## config.mk

```make
export PLATFORM = asap7
export DESIGN_NAME = seg_display_arbiter
export DESIGN_NICKNAME = d
export VERILOG_FILES = /design/src/rtl/seg_display_arbiter.sv
export SDC_FILE = /design/constraint.sdc
export NUM_CORES = 1
export LEC_CHECK = 0
export ABC_AREA = 1
export BUFFER_PORTS_ARGS = -buffer_cell BUFx2_ASAP7_75t_R
export CORE_MARGIN = 1.5
export CORE_UTILIZATION = 46
export CORNER = BC
export DETAILED_ROUTE_END_ITERATION = 7
export PLACE_DENSITY_LB_ADDON = 0.05
export SYNTH_ARGS = -nofsm -noshare
export SYNTH_HDL_FRONTEND = slang
export SYNTH_SLANG_ARGS = --single-unit
```

## constraint.sdc

```tcl
# times in ps, capacitances in fF
create_clock -name clk -period 160 [get_ports clk]
set_input_delay 24 -clock clk [delete_from_list [all_inputs] [get_ports clk]]
set_output_delay 24 -clock clk [all_outputs]
set_load 2 [all_outputs]
```

## src/rtl/seg_display_arbiter.sv

```systemverilog
// Round-robin writer arbitration for the shared 7-segment display register,
// with a post-grant hold window and a free-running digit-scan tick.
module seg_display_arbiter #(
   parameter int unsigned HOLD_CYCLES = 16,
   parameter int unsigned SCAN_DIV    = 4,
   parameter logic [31:0] DEFAULT_VAL = 32'h0000_0000
) (
   input  logic        clk,
   input  logic        reset,
   input  logic        req0,
   input  logic [31:0] din0,
   output logic        gnt0,
   input  logic        req1,
   input  logic [31:0] din1,
   output logic        gnt1,
   output logic [31:0] disp_data,
   output logic        disp_we,
   output logic        disp_addr,
   output logic [1:0]  owner,
   output logic        scan_tick
);

   localparam int HW = (HOLD_CYCLES > 1) ? $clog2(HOLD_CYCLES) : 1;
   localparam int SW = $clog2(SCAN_DIV);
   localparam logic [HW-1:0] HOLD_LOAD = HW'(HOLD_CYCLES - 1);
   localparam logic [SW-1:0] SCAN_PRE  = SW'(SCAN_DIV - 2);
   localparam logic [SW-1:0] SCAN_LAST = SW'(SCAN_DIV - 1);

   typedef enum logic [1:0] {
      IDLE  = 2'b00,
      GRANT = 2'b01,
      HOLD  = 2'b10
   } state_t;

   state_t        state_q, state_d;
   logic [HW-1:0] hold_q, hold_d;
   logic [SW-1:0] scan_q;
   logic          last_q, last_d;
   logic [1:0]    owner_d;
   logic          gnt0_d, gnt1_d, we_d;
   logic [31:0]   data_d;

   logic arb_valid, arb_id;
   logic own_id, own_req, oth_req;
   logic take, take_id;

   // Tie goes to whoever was not served last
   assign arb_valid = req0 | req1;
   assign arb_id    = (req0 & req1) ? ~last_q : req1;

   assign own_id  = owner[1];
   assign own_req = own_id ? req1 : req0;
   assign oth_req = own_id ? req0 : req1;

   always_comb begin
      state_d = state_q;
      hold_d  = hold_q;
      last_d  = last_q;
      owner_d = owner;
      gnt0_d  = 1'b0;
      gnt1_d  = 1'b0;
      we_d    = 1'b0;
      data_d  = disp_data;
      take    = 1'b0;
      take_id = arb_id;
      unique case (state_q)
         IDLE: begin
            if (arb_valid) take = 1'b1;
         end
         GRANT: begin
            state_d = HOLD;
         end
         HOLD: begin
            if (own_req && !oth_req) begin
               take    = 1'b1;
               take_id = own_id;
            end else if (hold_q == '0) begin
               if (arb_valid) take = 1'b1;
               else state_d = IDLE;
            end else begin
               hold_d = hold_q - HW'(1);
            end
         end
         default: begin
            state_d = IDLE;
            owner_d = 2'b00;
         end
      endcase
      if (owner == 2'b11) begin
         take    = 1'b0;
         state_d = IDLE;
         owner_d = 2'b00;
      end
      if (take) begin
         state_d = GRANT;
         hold_d  = HOLD_LOAD;
         last_d  = take_id;
         owner_d = take_id ? 2'b10 : 2'b01;
         gnt0_d  = ~take_id;
         gnt1_d  = take_id;
         we_d    = 1'b1;
         data_d  = take_id ? din1 : din0;
      end
   end

   always_ff @(posedge clk) begin
      if (!reset) begin
         state_q   <= IDLE;
         hold_q    <= '0;
         last_q    <= 1'b1;
         owner     <= 2'b00;
         gnt0      <= 1'b0;
         gnt1      <= 1'b0;
         disp_we   <= 1'b0;
         disp_data <= DEFAULT_VAL;
      end else begin
         state_q   <= state_d;
         hold_q    <= hold_d;
         last_q    <= last_d;
         owner     <= owner_d;
         gnt0      <= gnt0_d;
         gnt1      <= gnt1_d;
         disp_we   <= we_d;
         disp_data <= data_d;
      end
   end

   assign disp_addr = disp_we;

   // Tick is registered one count early so it lines up with SCAN_LAST
   always_ff @(posedge clk) begin
      if (!reset) begin
         scan_q    <= '0;
         scan_tick <= 1'b0;
      end else begin
         scan_q    <= (scan_q == SCAN_LAST) ? '0 : scan_q + SW'(1);
         scan_tick <= (scan_q == SCAN_PRE);
      end
   end

endmodule

```

## asap7_excerpts/config.mk

```make
# Excerpt of asap7/config.mk
# A value set with ?= is a default, which the design's own settings replace.
export DONT_USE_CELLS          = *x1p*_ASAP7* *xp*_ASAP7*
export DONT_USE_CELLS          += SDF* ICG*
export IO_PLACER_H             ?= M4
export IO_PLACER_V             ?= M5
export MIN_ROUTING_LAYER       ?= M2
export MIN_CLK_ROUTING_LAYER   ?= M4
export MAX_ROUTING_LAYER       ?= M7
```

## asap7_excerpts/tech.lef

```lef
# Excerpt of asap7/lef/asap7_tech_1x_201209.lef
LAYER M2
  TYPE ROUTING ;
  DIRECTION HORIZONTAL ;
  WIDTH 0.018 ;
  PITCH 0.045 0.036 ;
END M2
LAYER M3
  TYPE ROUTING ;
  DIRECTION VERTICAL ;
  PITCH 0.036 ;
  WIDTH 0.018 ;
END M3
LAYER M4
  TYPE ROUTING ;
  DIRECTION HORIZONTAL ;
  PITCH 0.048 ;
  WIDTH 0.024 ;
END M4
LAYER M5
  TYPE ROUTING ;
  DIRECTION VERTICAL ;
  PITCH 0.048 ;
  WIDTH 0.024 ;
END M5
LAYER M6
  TYPE ROUTING ;
  DIRECTION HORIZONTAL ;
  PITCH 0.064 ;
  WIDTH 0.032 ;
END M6
LAYER M7
  TYPE ROUTING ;
  DIRECTION VERTICAL ;
  PITCH 0.064 ;
  WIDTH 0.032 ;
  TYPE ROUTING ;
  DIRECTION VERTICAL ;
END M7
# Excerpt of asap7/lef/asap7sc7p5t_28_R_1x_220121a.lef
SITE asap7sc7p5t
  CLASS CORE ;
  SIZE 0.054 BY 0.270 ;
END asap7sc7p5t
```

## asap7_excerpts/setRC.tcl

```tcl
# Excerpt of asap7/setRC.tcl
# Resistance in kohm and capacitance in fF, per um of wire. Final timing uses extracted values instead.
set_layer_rc -layer M2 -resistance 4.62311E-02 -capacitance 1.84542E-01
set_layer_rc -layer M3 -resistance 3.63251E-02 -capacitance 1.53955E-01
set_layer_rc -layer M4 -resistance 2.03083E-02 -capacitance 1.89434E-01
set_layer_rc -layer M5 -resistance 1.93005E-02 -capacitance 1.71593E-01
set_layer_rc -layer M6 -resistance 1.18619E-02 -capacitance 1.76146E-01
set_layer_rc -layer M7 -resistance 1.25311E-02 -capacitance 1.47030E-01
set_wire_rc -signal -resistance 3.23151E-02 -capacitance 1.73323E-01
set_wire_rc -clock -resistance 5.13971E-02 -capacitance 1.44549E-01
```

## asap7_excerpts/cells.lib

```liberty
/* Excerpt of the cell library that the flow read, with its values unchanged. Cells: for some kinds
   of gate, the type with the most instances after synthesis (run 1). It also covers part of the
   worst setup path after layout (run 1). Delay tables are given for some arcs of that path, cut to
   the rows and columns near its slews and loads. Of an arc's conditions, only those that set its
   delay on the path are kept. The other tables are samples, cut to their first index points. Units
   and nominal conditions, the same in each file, are given once. Other cells, attributes and tables
   are omitted. */
/* asap7/lib/NLDM/asap7sc7p5t_AO_RVT_FF_nldm_211120.lib.gz */
library (asap7sc7p5t_AO_RVT_FF_nldm_211120) {
  delay_model : table_lookup;
  capacitive_load_unit (1,ff);
  leakage_power_unit : "1pW";
  time_unit : "1ps";
  voltage_unit : "1V";
  input_threshold_pct_fall : 50;
  input_threshold_pct_rise : 50;
  nom_temperature : 0;
  nom_voltage : 0.77;
  output_threshold_pct_fall : 50;
  output_threshold_pct_rise : 50;
  slew_lower_threshold_pct_fall : 10;
  slew_lower_threshold_pct_rise : 10;
  slew_upper_threshold_pct_fall : 90;
  slew_upper_threshold_pct_rise : 90;
  operating_conditions (PVT_0P77V_0C) {
    process : 1;
    temperature : 0;
    voltage : 0.77;
  }
  lu_table_template (delay_template_7x7_x1) {
    variable_1 : input_net_transition;
    variable_2 : total_output_net_capacitance;
  }
  power_lut_template (power_template_7x7_x1) {
    variable_1 : input_transition_time;
    variable_2 : total_output_net_capacitance;
  }
  cell (AOI21x1_ASAP7_75t_R) {
    area : 0.11664;
    leakage_power () {
      value : 80.7926;
    }
    pin (Y) {
      direction : output;
      function : "(!A1 * !B) + (!A2 * !B)";
      timing () {
        related_pin : "B";
        timing_sense : negative_unate;
        timing_type : combinational;
        when : "(A1 * !A2)";
        cell_rise (delay_template_7x7_x1) {
          index_1 ("10, 20, 40");
          index_2 ("0.36, 0.72");
          values ( \
            "8.05003, 9.04459", \
            "10.1169, 11.4443", \
            "12.9424, 14.6526" \
          );
        }
      }
      internal_power () {
        related_pin : "B";
        when : "(!A1 * !A2)";
        rise_power (power_template_7x7_x1) {
          index_1 ("5, 10");
          index_2 ("0.36, 0.72, 1.44");
          values ( \
            "0.3248, 0.329582, 0.334552", \
            "0.319334, 0.321987, 0.326667" \
          );
        }
      }
    }
    pin (A1) {
      direction : input;
      capacitance : 1.23979;
      rise_capacitance : 1.22328;
      fall_capacitance : 1.23979;
    }
    pin (A2) {
      direction : input;
      capacitance : 1.08977;
      rise_capacitance : 1.08884;
      fall_capacitance : 1.08977;
    }
    pin (B) {
      direction : input;
      capacitance : 1.24162;
      rise_capacitance : 1.24162;
      fall_capacitance : 1.23913;
    }
  }
}
/* asap7/lib/NLDM/asap7sc7p5t_INVBUF_RVT_FF_nldm_220122.lib.gz */
library (asap7sc7p5t_INVBUF_RVT_FF_nldm_211120) {
  lu_table_template (delay_template_7x7_x1) {
    variable_1 : input_net_transition;
    variable_2 : total_output_net_capacitance;
  }
  cell (BUFx3_ASAP7_75t_R) {
    area : 0.08748;
    pin (Y) {
      direction : output;
      function : "A";
      timing () {
        related_pin : "A";
        timing_sense : positive_unate;
        timing_type : combinational;
        cell_fall (delay_template_7x7_x1) {
          index_1 ("5, 10, 20");
          index_2 ("1.44, 2.88");
          values ( \
            "12.1753, 13.7857", \
            "13.7892, 15.4008", \
            "16.8735, 18.4813" \
          );
        }
      }
    }
    pin (A) {
      direction : input;
      capacitance : 0.693513;
      rise_capacitance : 0.693366;
      fall_capacitance : 0.693513;
    }
  }
  cell (INVx1_ASAP7_75t_R) {
    area : 0.04374;
    leakage_power () {
      value : 32.6162;
    }
    pin (Y) {
      direction : output;
      function : "!A";
    }
    pin (A) {
      direction : input;
      capacitance : 0.683716;
      rise_capacitance : 0.683678;
      fall_capacitance : 0.683716;
    }
  }
}
/* asap7/lib/NLDM/asap7sc7p5t_OA_RVT_FF_nldm_211120.lib.gz */
library (asap7sc7p5t_OA_RVT_FF_nldm_211120) {
  lu_table_template (delay_template_7x7_x1) {
    variable_1 : input_net_transition;
    variable_2 : total_output_net_capacitance;
  }
  cell (OAI21x1_ASAP7_75t_R) {
    area : 0.11664;
    leakage_power () {
      value : 91.5746;
    }
    pin (Y) {
      direction : output;
      function : "(!A1 * !A2) + (!B)";
      timing () {
        related_pin : "A2";
        timing_sense : negative_unate;
        timing_type : combinational;
        cell_fall (delay_template_7x7_x1) {
          index_1 ("10, 20, 40");
          index_2 ("0.72, 1.44, 2.88");
          values ( \
            "7.03989, 8.62288, 11.5487", \
            "8.36556, 10.1542, 13.3661", \
            "10.1684, 12.3779, 16.1787" \
          );
        }
      }
    }
    pin (A1) {
      direction : input;
      capacitance : 1.23921;
      rise_capacitance : 1.23921;
      fall_capacitance : 1.22492;
    }
    pin (A2) {
      direction : input;
      capacitance : 1.07892;
      rise_capacitance : 1.07761;
      fall_capacitance : 1.07892;
    }
    pin (B) {
      direction : input;
      capacitance : 1.37889;
      rise_capacitance : 1.37827;
      fall_capacitance : 1.37889;
    }
  }
}
/* asap7/lib/NLDM/asap7sc7p5t_SIMPLE_RVT_FF_nldm_211120.lib.gz */
library (asap7sc7p5t_SIMPLE_RVT_FF_nldm_250407) {
  lu_table_template (delay_template_7x7) {
    variable_1 : input_net_transition;
    variable_2 : total_output_net_capacitance;
  }
  cell (AND2x2_ASAP7_75t_R) {
    area : 0.08748;
    cell_leakage_power : 91.3895;
    leakage_power () {
      value : 91.3895;
    }
    pin (Y) {
      direction : output;
      function : "(A * B)";
    }
    pin (A) {
      direction : input;
      capacitance : 0.565527;
      rise_capacitance : 0.565527;
      fall_capacitance : 0.554236;
    }
    pin (B) {
      direction : input;
      capacitance : 0.577011;
      rise_capacitance : 0.576139;
      fall_capacitance : 0.577011;
    }
  }
  cell (NOR2x2_ASAP7_75t_R) {
    area : 0.1458;
    pin (Y) {
      direction : output;
      function : "(!A * !B)";
      timing () {
        related_pin : "A";
        timing_sense : negative_unate;
        timing_type : combinational;
        cell_rise (delay_template_7x7) {
          index_1 ("5, 10");
          index_2 ("1.44, 2.88, 5.76, 11.52");
          values ( \
            "6.8297, 8.7579, 12.5229, 19.9704", \
            "8.0315, 10.0268, 13.8147, 21.2859" \
          );
        }
      }
    }
    pin (A) {
      direction : input;
      capacitance : 2.10831;
      rise_capacitance : 2.03878;
      fall_capacitance : 2.10831;
    }
    pin (B) {
      direction : input;
      capacitance : 2.22658;
      rise_capacitance : 2.22658;
      fall_capacitance : 2.22236;
    }
  }
}
/* asap7/lib/NLDM/asap7sc7p5t_SEQ_RVT_FF_nldm_220123.lib */
library (asap7sc7p5t_SEQ_RVT_FF_nldm_220123) {
  power_lut_template (passive_power_template_7x1) {
    variable_1 : input_transition_time;
  }
  cell (DFFHQNx1_ASAP7_75t_R) {
    area : 0.2916;
    leakage_power () {
      value : 150.698;
    }
    pin (QN) {
      direction : output;
      function : "IQN";
    }
    pin (CLK) {
      direction : input;
      capacitance : 0.52201;
      rise_capacitance : 0.517449;
      fall_capacitance : 0.52201;
      internal_power () {
        when : "(!D * !QN)";
        fall_power (passive_power_template_7x1) {
          index_1 ("5, 10");
          values ( \
            "0.729938, 0.724046" \
          );
        }
      }
    }
    pin (D) {
      direction : input;
      capacitance : 0.62135;
      rise_capacitance : 0.62135;
      fall_capacitance : 0.619256;
    }
    ff (IQN,IQNN) {
      clocked_on : "CLK";
      next_state : "!D";
    }
  }
}
```

# After elaboration in Yosys (flattened, before gate mapping)
# Cells that the tools add are included.
# W data, S select, Z words.
[totals]
register_bits = 47
latchBits = 0
ram_bits = 0
rom_bits = 0
input_bits = 68
out_inout_bits = 39
elab_cells = 72
memories = 0
[classes]
addsub = 2
n_mul = 0
div_mod_pow = 0
n_lt_le_gt_ge = 0
eq_ne = 15
shift = 0
mux = 26
n_bitwise = 6
reduce_logical = 12
[ops]
columns = ["operator", "count"]
rows = [
  ["$mux W32", 1],
  ["$mux W4", 4],
  ["$mux W2", 7],
  ["$mux W1", 12],
  ["$ne A4 B4 Y1 const B", 3],
  ["$ne A2 B2 Y1 const B", 5],
  ["$eq A2 B2 Y1 const B", 4],
  ["$reduce_and A4 Y1", 2],
  ["$pmux W2 S3", 1],
  ["$reduce_or A3 Y1", 2],
  ["$logic_not A4 Y1", 1],
  ["$not A1 Y1", 4],
  ["$sub A4 B1 Y4 const B", 1],
  ["$ne A3 B1 Y1 const B", 1],
  ["$ne A3 B3 Y1 const B", 1],
  ["$reduce_and A3 Y1", 1],
  ["$add A2 B1 Y2 const B", 1],
  ["$eq A2 B1 Y1 const B", 1],
  ["$logic_not A2 Y1", 1],
  ["$pmux W1 S2", 1],
  ["$reduce_and A2 Y1", 1],
  ["$reduce_bool A2 Y1", 1],
  ["$reduce_or A2 Y1", 1],
  ["$and A1 B1 Y1", 1],
  ["3 further kinds", 3],
]

# Longest topological paths before layout
# Gate-level depths: netlist (run 1).
[logic_depth]
ltp_word = 8
ltp_mapped = 8

# Worst setup path before layout (run 1)
# OpenSTA, ideal clock, no wires.
[synth_path]
path_type = "register -> register"
start = "register owner[1]"
end = "register disp_data[6]"
arrival_time_ps = 148.3
t_required_ps = 145.0
path_slack_ps = -3.3
stages_incl_launch_ff = 8
path_buffers = 2
synth_period_minus_slack_ps = 163.3
path_cell_list = "DFFHQNx1 -> INVx3 -> OAI21x1 -> NAND3x1 -> AOI21x1 -> BUFx6f -> BUFx3 -> AOI21x1"
[synth_via]
elab_chain_len = 6
[synth_rtl]
columns = ["item", "line", "rtl"]
rows = [
  ["start: declaration", "19", "output logic [1:0] owner,"],
  ["start signal: assignment", "120", "owner <= owner_d;"],
  ["$mux W1", "53", "assign oth_req = own_id ? req0 : req1;"],
  ["$logic_not A1 Y1", "74", "if (own_req && !oth_req) begin"],
  ["$logic_and A1 B1 Y1", "74", ""],
  ["$mux W1", "74", ""],
  ["$pmux W1 S2 / $mux W1 (equally long branches)", "66", "unique case (state_q)"],
  ["$mux W1 / $mux W32 (equally long branches)", "89, 102", ""],
  ["end signal: assignment", "124", "disp_data <= data_d;"],
  ["end: declaration", "16", "output logic [31:0] disp_data,"],
]
# Several ways; a longest one is shown, not always the timed one.
# A chain may end at the register's enable or synchronous reset.

# Final worst setup path (run 1)
[layout_path]
start = "register state_q[1]"
end = "register disp_data[14]"
[layout_via]
elab_chain_len = 3
[layout_rtl]
columns = ["item", "line", "rtl"]
rows = [
  ["start: declaration", "35", "state_t state_q, state_d;"],
  ["start signal: assignment", "117", "state_q <= state_d;"],
  ["$eq A2 B2 Y1 / $logic_not A2 Y1 (equally long branches)", "66", ""],
  ["$pmux W1 S2 / $mux W1 (equally long branches)", "66", ""],
  ["$mux W1 / $mux W32 (equally long branches)", "89, 102", ""],
]
# Several ways; a longest one is shown, not always the timed one.

# Use of the excerpt's cells after synthesis (run 1)
[synth_cell_usage]
columns = ["lib_cell", "count", "area_um2"]
rows = [
  ["AOI21x1", 72, 8.398],
  ["INVx1", 56, 2.449],
  ["DFFHQNx1", 47, 13.705],
  ["OAI21x1", 39, 4.549],
  ["AND2x2", 33, 2.887],
  ["BUFx3", 3, 0.262],
  ["NOR2x2", 1, 0.146],
  ["types not in the excerpt (18)", 51, 5.468],
  ["total", 302, 37.864],
]

# Worst setup path after layout (run 1), arc by arc
# With extracted wires. A load is pins plus wire; the timer also models wire resistance, so a delay can differ from the table's value at that load.
[layout_launch]
path_type = "register -> register"
launch_clock_arrival_ps = 40.1
[layout_path_arcs]
columns = ["lib_cell", "pins", "edge_in_out", "input_wire_delay_ps", "in_slew_ps", "load_fF", "arc_delay_ps"]
rows = [
  ["DFFHQNx1", "CLK -> QN", "rise -> fall", 0.0, 29.7, 1.81, 43.3],
  ["BUFx3", "A -> Y", "fall -> fall", 0.2, 19.8, 2.19, 17.6],
  ["NOR2x2", "A -> Y", "fall -> rise", 0.2, 7.5, 3.64, 10.2],
  ["NAND3x1", "C -> Y", "rise -> fall", 0.5, 15.9, 1.19, 9.2],
  ["AOI21x1", "A2 -> Y", "fall -> rise", 0.1, 13.1, 2.40, 13.7],
  ["BUFx6f", "A -> Y", "rise -> rise", 0.3, 22.3, 12.09, 19.9],
  ["BUFx6f", "A -> Y", "rise -> rise", 1.7, 17.4, 8.61, 17.1],
  ["OAI21x1", "A2 -> Y", "rise -> fall", 1.7, 14.0, 1.36, 9.0],
  ["AOI21x1", "B -> Y", "fall -> rise", 0.1, 22.0, 0.69, 11.6],
]
[layout_path_end]
arrival_time_ps = 196.6
t_required_ps = 190.4
path_slack_ps = -6.2

==> metrics, run 1 <==
status complete, but fails checks; violated checks negative setup slack; Critical Path Fanout Max 8; post-synthesis compound-gate area fraction 35.7%; gr usage total 6.67%; sequential share of the synthesized area between 30 and 40%; most frequent cells in the layout BUFx2 (143), AOI21x1 (72), INVx1 (55); period utilisation layout 104%; Routability Congestion between 0.5 and 0.6; finished layout cell area 53.0 um2; Avg Vias per Cell ~5.6; Longest Clk Path Bufs 2; synthesized-area fraction occupied by adder cells 0%; Critical Path Sink Type flip-flop; XOR/XNOR Fraction of Synth Area 0.424%; simple-gate portion of the synthesized area approximately 15%; clock net sink count 47; ratio of cells with drive above 1 in the final layout 49.8%; Reg-to-Reg Start state_q[1]; latest clock arrival within the worst-skew pair between 40 and 50 ps; M2 Resource Use GR around 13%; fin. max-slew vios 0; Critical Path Start Type flip-flop; Syn Inst Count about 300; CP Class flip-flop to flip-flop; Worst slew margin between 70% and 80%; cell area after synthesis 37.9 um2; initial core utilization a little under half; post-synth net total 370; vias in the first global route approximately 3,000; clock period minus worst slack between 150 and 200 ps; nets about 540; DIE HEIGHT between 10 and 15 um; switching share of power about a third; Mean Syn Cell Area about 0.13 um2; hold_sp din0[17]; # DRC 0; clk slew on worst S/H paths 30 ps; Post-Route WL approximately 780 um; Yosys cell types 25; die area between 100 and 150 um2; root buffer cell BUFx2; Internal 0.883 mW; number of cell rows 33; drt pass-1 iters 2; Max Clk Rate between 6000 and 7000 MHz; combinational family with the most area after synthesis compound AO/OA/AOI/OAI gates; Horiz. Die Dim around 12 um; worst vdd ir around 6.1 mV; Fin. Hold Viols 0; actual slew at the worst max-slew pin 76.5 ps; RSZ-0062 raised after global routing yes; P per Cell Area approximately 26,000 nW/um2; post-route ant nets 0; Vias 2,964; core region area between 80 and 90 um2; Crit path arrival time about 200 ps; clock share of power ~16%; Pleak 30.5 nW; Sw Pwr 0.470 mW; P&R area growth vs syn 40.0%; # IOs around 110; Routed WL per cell between 1 and 1.5 um; Placement Cell Area around 49 um2; R2R Setup Slk -6 ps; max_cap viols 0; Critical path origin state_q[1]; M4 Track Usage GR 3.55%; DP HPWL ~660 um; combinational power share between 40% and 50%; Yosys Warn Count 1; M3 Resource Use GR around an eighth; CTS Buf Count 5; fillers around 500; n_diodes 0; final setup fails 34; clock skew between 3 and 4 ps; Seq pwr share between 40 and 50%; most common cell after layout, fill and taps aside BUFx2; HP Class primary input to flip-flop; GRT Residual Overflow 0; PortBufs 106; setup ws final -6.22 ps; CTS H-tree lvls 2; first-pass GRT wire length around 1300 um; largest net degree at the start of global routing 21; #FFs+latches synth between 40 and 50; Initial DRC Count 22; grt peak-use layer M3; CTS tree built; overall power 1.35 mW; CP required 190 ps
-- synth_stat cells --
library cell  number  area (um2)
AND2x2            33        2.89
AND3x1             1      0.0875
AO21x1             2       0.175
AO21x2             1       0.102
AOI21x1           72        8.40
BUFx12f            1       0.262
BUFx2             11       0.802
BUFx3              3       0.262
BUFx4f             1       0.117
BUFx6f             4       0.583
DFFHQNx1          47        13.7
INVx1             56        2.45
INVx2              1      0.0583
INVx3              1      0.0729
NAND2x1           11       0.962
NAND2x2            1       0.146
NAND3x1            2       0.321
NAND3x2            2       0.583
NOR2x1             5       0.437
NOR2x2             1       0.146
OA21x2             3       0.306
OAI21x1           39        4.55
OR2x2              1      0.0875
OR4x1              2       0.204
XOR2x2             1       0.160
-- logic make-up (layout without fill, tap and decap cells) --
kind of cell / Yosys count / count (layout)
AOI/OAI and AO/OA: 117 / 117
buffers and inverters: 78 / 244
and+or+nand+nor: 59 / 59
DFF: 47 / 47
xor gates and xnor gates: 1 / 1
-- state kept, by name (all words and copies together), names as in the netlist --
| name | count |
|---|---|
| disp_addr | 1 |
| disp_data | 32 |
| gnt0 | 1 |
| gnt1 | 1 |
| hold_q | 4 |
| last_q | 1 |
| owner | 2 |
| scan_q | 2 |
| scan_tick | 1 |
| state_q | 2 |
-- final timing paths --
kind                         to  cells past startpoint
setup / recovery  disp_data[14]                      8
hold / removal    disp_data[17]                      4
setup reg to reg  disp_data[14]                      8
hold reg to reg       scan_tick                      1
-- power by group through the flow --
stage	registers, mW	clock network, mW	logic [mW]
6_report	0.555	0.219	0.579
5_1_grt	0.558	0.234	0.610
4_1_cts	0.555	0.224	0.580
3_5_place_dp	0.572	0	0.548
3_3_place_gp	0.572	0	0.545
2_1_floorplan	0.570	0	0.384
-- critical path, stage by stage, from the launching register on --
cell and delay (ps):
DFFHQNx1 43, BUFx3 18, NOR2x2 10, NAND3x1 9, AOI21x1 14, BUFx6f 20
BUFx6f 17, OAI21x1 9, AOI21x1 12
-- what timing repair did --
action                                 in CTS  in global routing
resized for setup                           3                  3
setup buffers                               3                  3
hold buffers                               32                  0
setup endpoints to repair                  36                 43
pin swaps                                  13                  2
endpoints found under the hold margin      32                  0
-- metrics by stage --
step                      setup WS, ps  hold WS, ps  utilization (%)  std cells  setup TNS, ps
after global placement           -5.50         40.1             61.2        488           -131
final                            -6.22         4.86             66.0        534           -137
after detailed placement         -7.08         41.1             61.2        488           -174
after floorplan                  -3.26         28.0                -        302           -103
after CTS                        -7.38         3.63             65.6        531           -187
after global routing             -13.1         2.65             66.0        534           -384
-- layer usage --
metal  vias up  routed length [um]
M7           -                   0
M6           0                   0
M5           0                  59
M4          62                  82
M3         140                 354
M2        1481                 287
M1        1281                   -
-- area by class of cell --
class | count | area (um2) | share of cell area, %
Inverter | 58 | 2.60 | 4.89
Tap cell | 66 | 1.92 | 3.63
Clock buffer | 8 | 0.671 | 1.26
Timing Repair Buffer | 178 | 14.6 | 27.5
Multi-Input combinational cell | 177 | 19.6 | 36.9
Sequential cell | 47 | 13.7 | 25.9
No activity file was read; power rests on OpenSTA's default activity.
==> run 2: changes to the inputs <==
--- a/config.mk
+++ b/config.mk
@@ -7,7 +7,6 @@
 export LEC_CHECK = 0
 export ABC_AREA = 1
 export BUFFER_PORTS_ARGS = -buffer_cell BUFx2_ASAP7_75t_R
-export CORE_MARGIN = 1.5
 export CORE_UTILIZATION = 46
 export CORNER = BC
 export DETAILED_ROUTE_END_ITERATION = 7
==> metrics, run 2 (synthesis results as in run 1) <==
worst vdd ir 7.12 mV; CTS tree built; drt pass-1 iters 4; CP Class flip-flop to flip-flop; vias in the first global route about 3,000; Vias around 3,000; DP HPWL between 600 and 700 um; setup ws final -7.07 ps; Worst slew margin 78.5%; max reg flops 32; n_diodes 0; Register Area between 10 and 15 um2; finished layout cell area 53.5 um2; Critical Path Sink Type flip-flop; P&R area growth vs syn 41.3%; Worst path slowest cell DFFHQNx1; RSZ-0062 raised after global routing yes; post-route ant nets 0; most common cell after layout, fill and taps aside BUFx2; most frequent cells in the layout BUFx2 (145), AOI21x1 (72), INVx1 (52); Multi-input gate area around 20 um2; fin. max-slew vios 0; CTS Buf Count 5; Routed M2 length 261 um; # DRC 0; max_cap viols 0; core region area about 80 um2; gr usage total a little under 8%; Routability Congestion ~0.52; Critical Path Fanout Max 7; Critical Path, Cell by Cell NAND2x1, OAI21x1, NAND2x1, AOI21x1, BUFx6f, BUFx6f, OAI21x1, AOI21x1; clock period minus worst slack about 170 ps; placed cells roughly 480; Initial DRC Count 34; CP max stage delay between 40 and 50 ps; DR WL M3 roughly 370 um; status complete, but fails checks; final setup fails 37; Layout Cells excl Fill 530; Avg Vias per Cell between 5 and 6; Pleak between 30 and 40 nW; HP Class primary input to flip-flop; first-pass GRT wire length 1260 um; clock skew 4.31 ps; fillers between 400 and 500; die area 123 um2; clk slew on worst S/H paths 31 ps; Max Clk Rate approximately 6000 MHz; nets between 500 and 600; latest clock arrival within the worst-skew pair approximately 41 ps; number of cell rows 33; Post-Route WL 744 um; root buffer cell BUFx2; period utilisation layout 104%; clock net sink count 47; initial core utilization ~47%; GRT Residual Overflow 0; Largest Register disp_data; DIE HEIGHT between 10 and 15 um; Fin. Hold Viols 0; # IOs ~110; Horiz. Die Dim 11.1 um; Crit path arrival time 198 ps; Longest Clk Path Bufs 2; violated checks negative setup slack; CTS H-tree lvls 2; Routed WL per cell 1.40 um; PortBufs about 110; largest net degree at the start of global routing 20; Critical Path Start Type flip-flop; biggest regs disp_data x32, hold_q x4; P per Cell Area about 26,000 nW/um2; ratio of cells with drive above 1 in the final layout roughly 50%; Placement Cell Area 48.9 um2; M4 routed WL 75 um; CP required 191 ps; actual slew at the worst max-slew pin between 60 and 70 ps
## run 2: changes by cell type in the layout (fill, tap and decap cells not counted), sizes merged
| cell | change |
|---|---|
| BUF | -4 |
## run 2: layout make-up
class	instances	area share (%)
sequential	47	25.6
multi-input combinational	177	36.5
inverter	58	4.93
timing repair buffer	174	27.9
clock buffer	8	1.39
tap	66	3.60
## run 2: final timing paths
kind | depth (start not counted) | slack (ps) | end | startpoint
max | 8 | -7 | disp_data[15] | hold_q[0]
min | 4 | 4 | disp_data[21] | din0[21]
max reg2reg | 8 | -7 | disp_data[15] | hold_q[0]
min reg2reg | 2 | 42 | scan_tick | scan_q[1]
## run 2: critical path: cells and delay by family, from the launching register on
| kind | cells | cell delay [ps] |
|---|---|---|
| AO/OA/AOI/OAI | 4 | 48 |
| buffers and inverters | 2 | 38 |
| flip-flops | 1 | 45 |
| AND/OR/NAND/NOR | 2 | 23 |
## run 2: layer usage
metal | GRT usage (%) | up-vias | share of wire (%)
M1 | - | 1273 | -
M2 | 15.1 | 1456 | 35
M3 | 16.2 | 137 | 49
M4 | 4.17 | 60 | 10
M5 | 2.73 | 0 | 5.5
M6 | 0 | 0 | 0
M7 | 0 | - | 0
## run 2: through the flow
stage	worst slack, ps	hold slack (ps)	util [%]	setup TNS, ps	total power, mW
after CTS	-5.12	0.301	65.6	-81.1	1.38
after global placement	-3.39	40.9	60.9	-67.0	1.11
final	-7.07	4.13	66.6	-183	1.39
after global routing	-12.2	2.05	66.6	-397	1.44
after floorplan	-3.26	28.0	-	-103	0.955
after detailed placement	-6.95	41.0	60.9	-174	1.12
## run 2: where the power goes
part	switching, mW	internal, mW
clock network	0.138	0.101
logic	0.314	0.286
registers	0.0226	0.533
total	0.474	0.919
## run 2: repair_timing
item / in CTS / in global routing
pin swaps: 11 / 7
resized for setup: 5 / 11
endpoints found under the setup margin: 39 / 43
hold buffers: 32 / 1
setup buffers: 4 / 2
hold endpoints to repair: 32 / 1
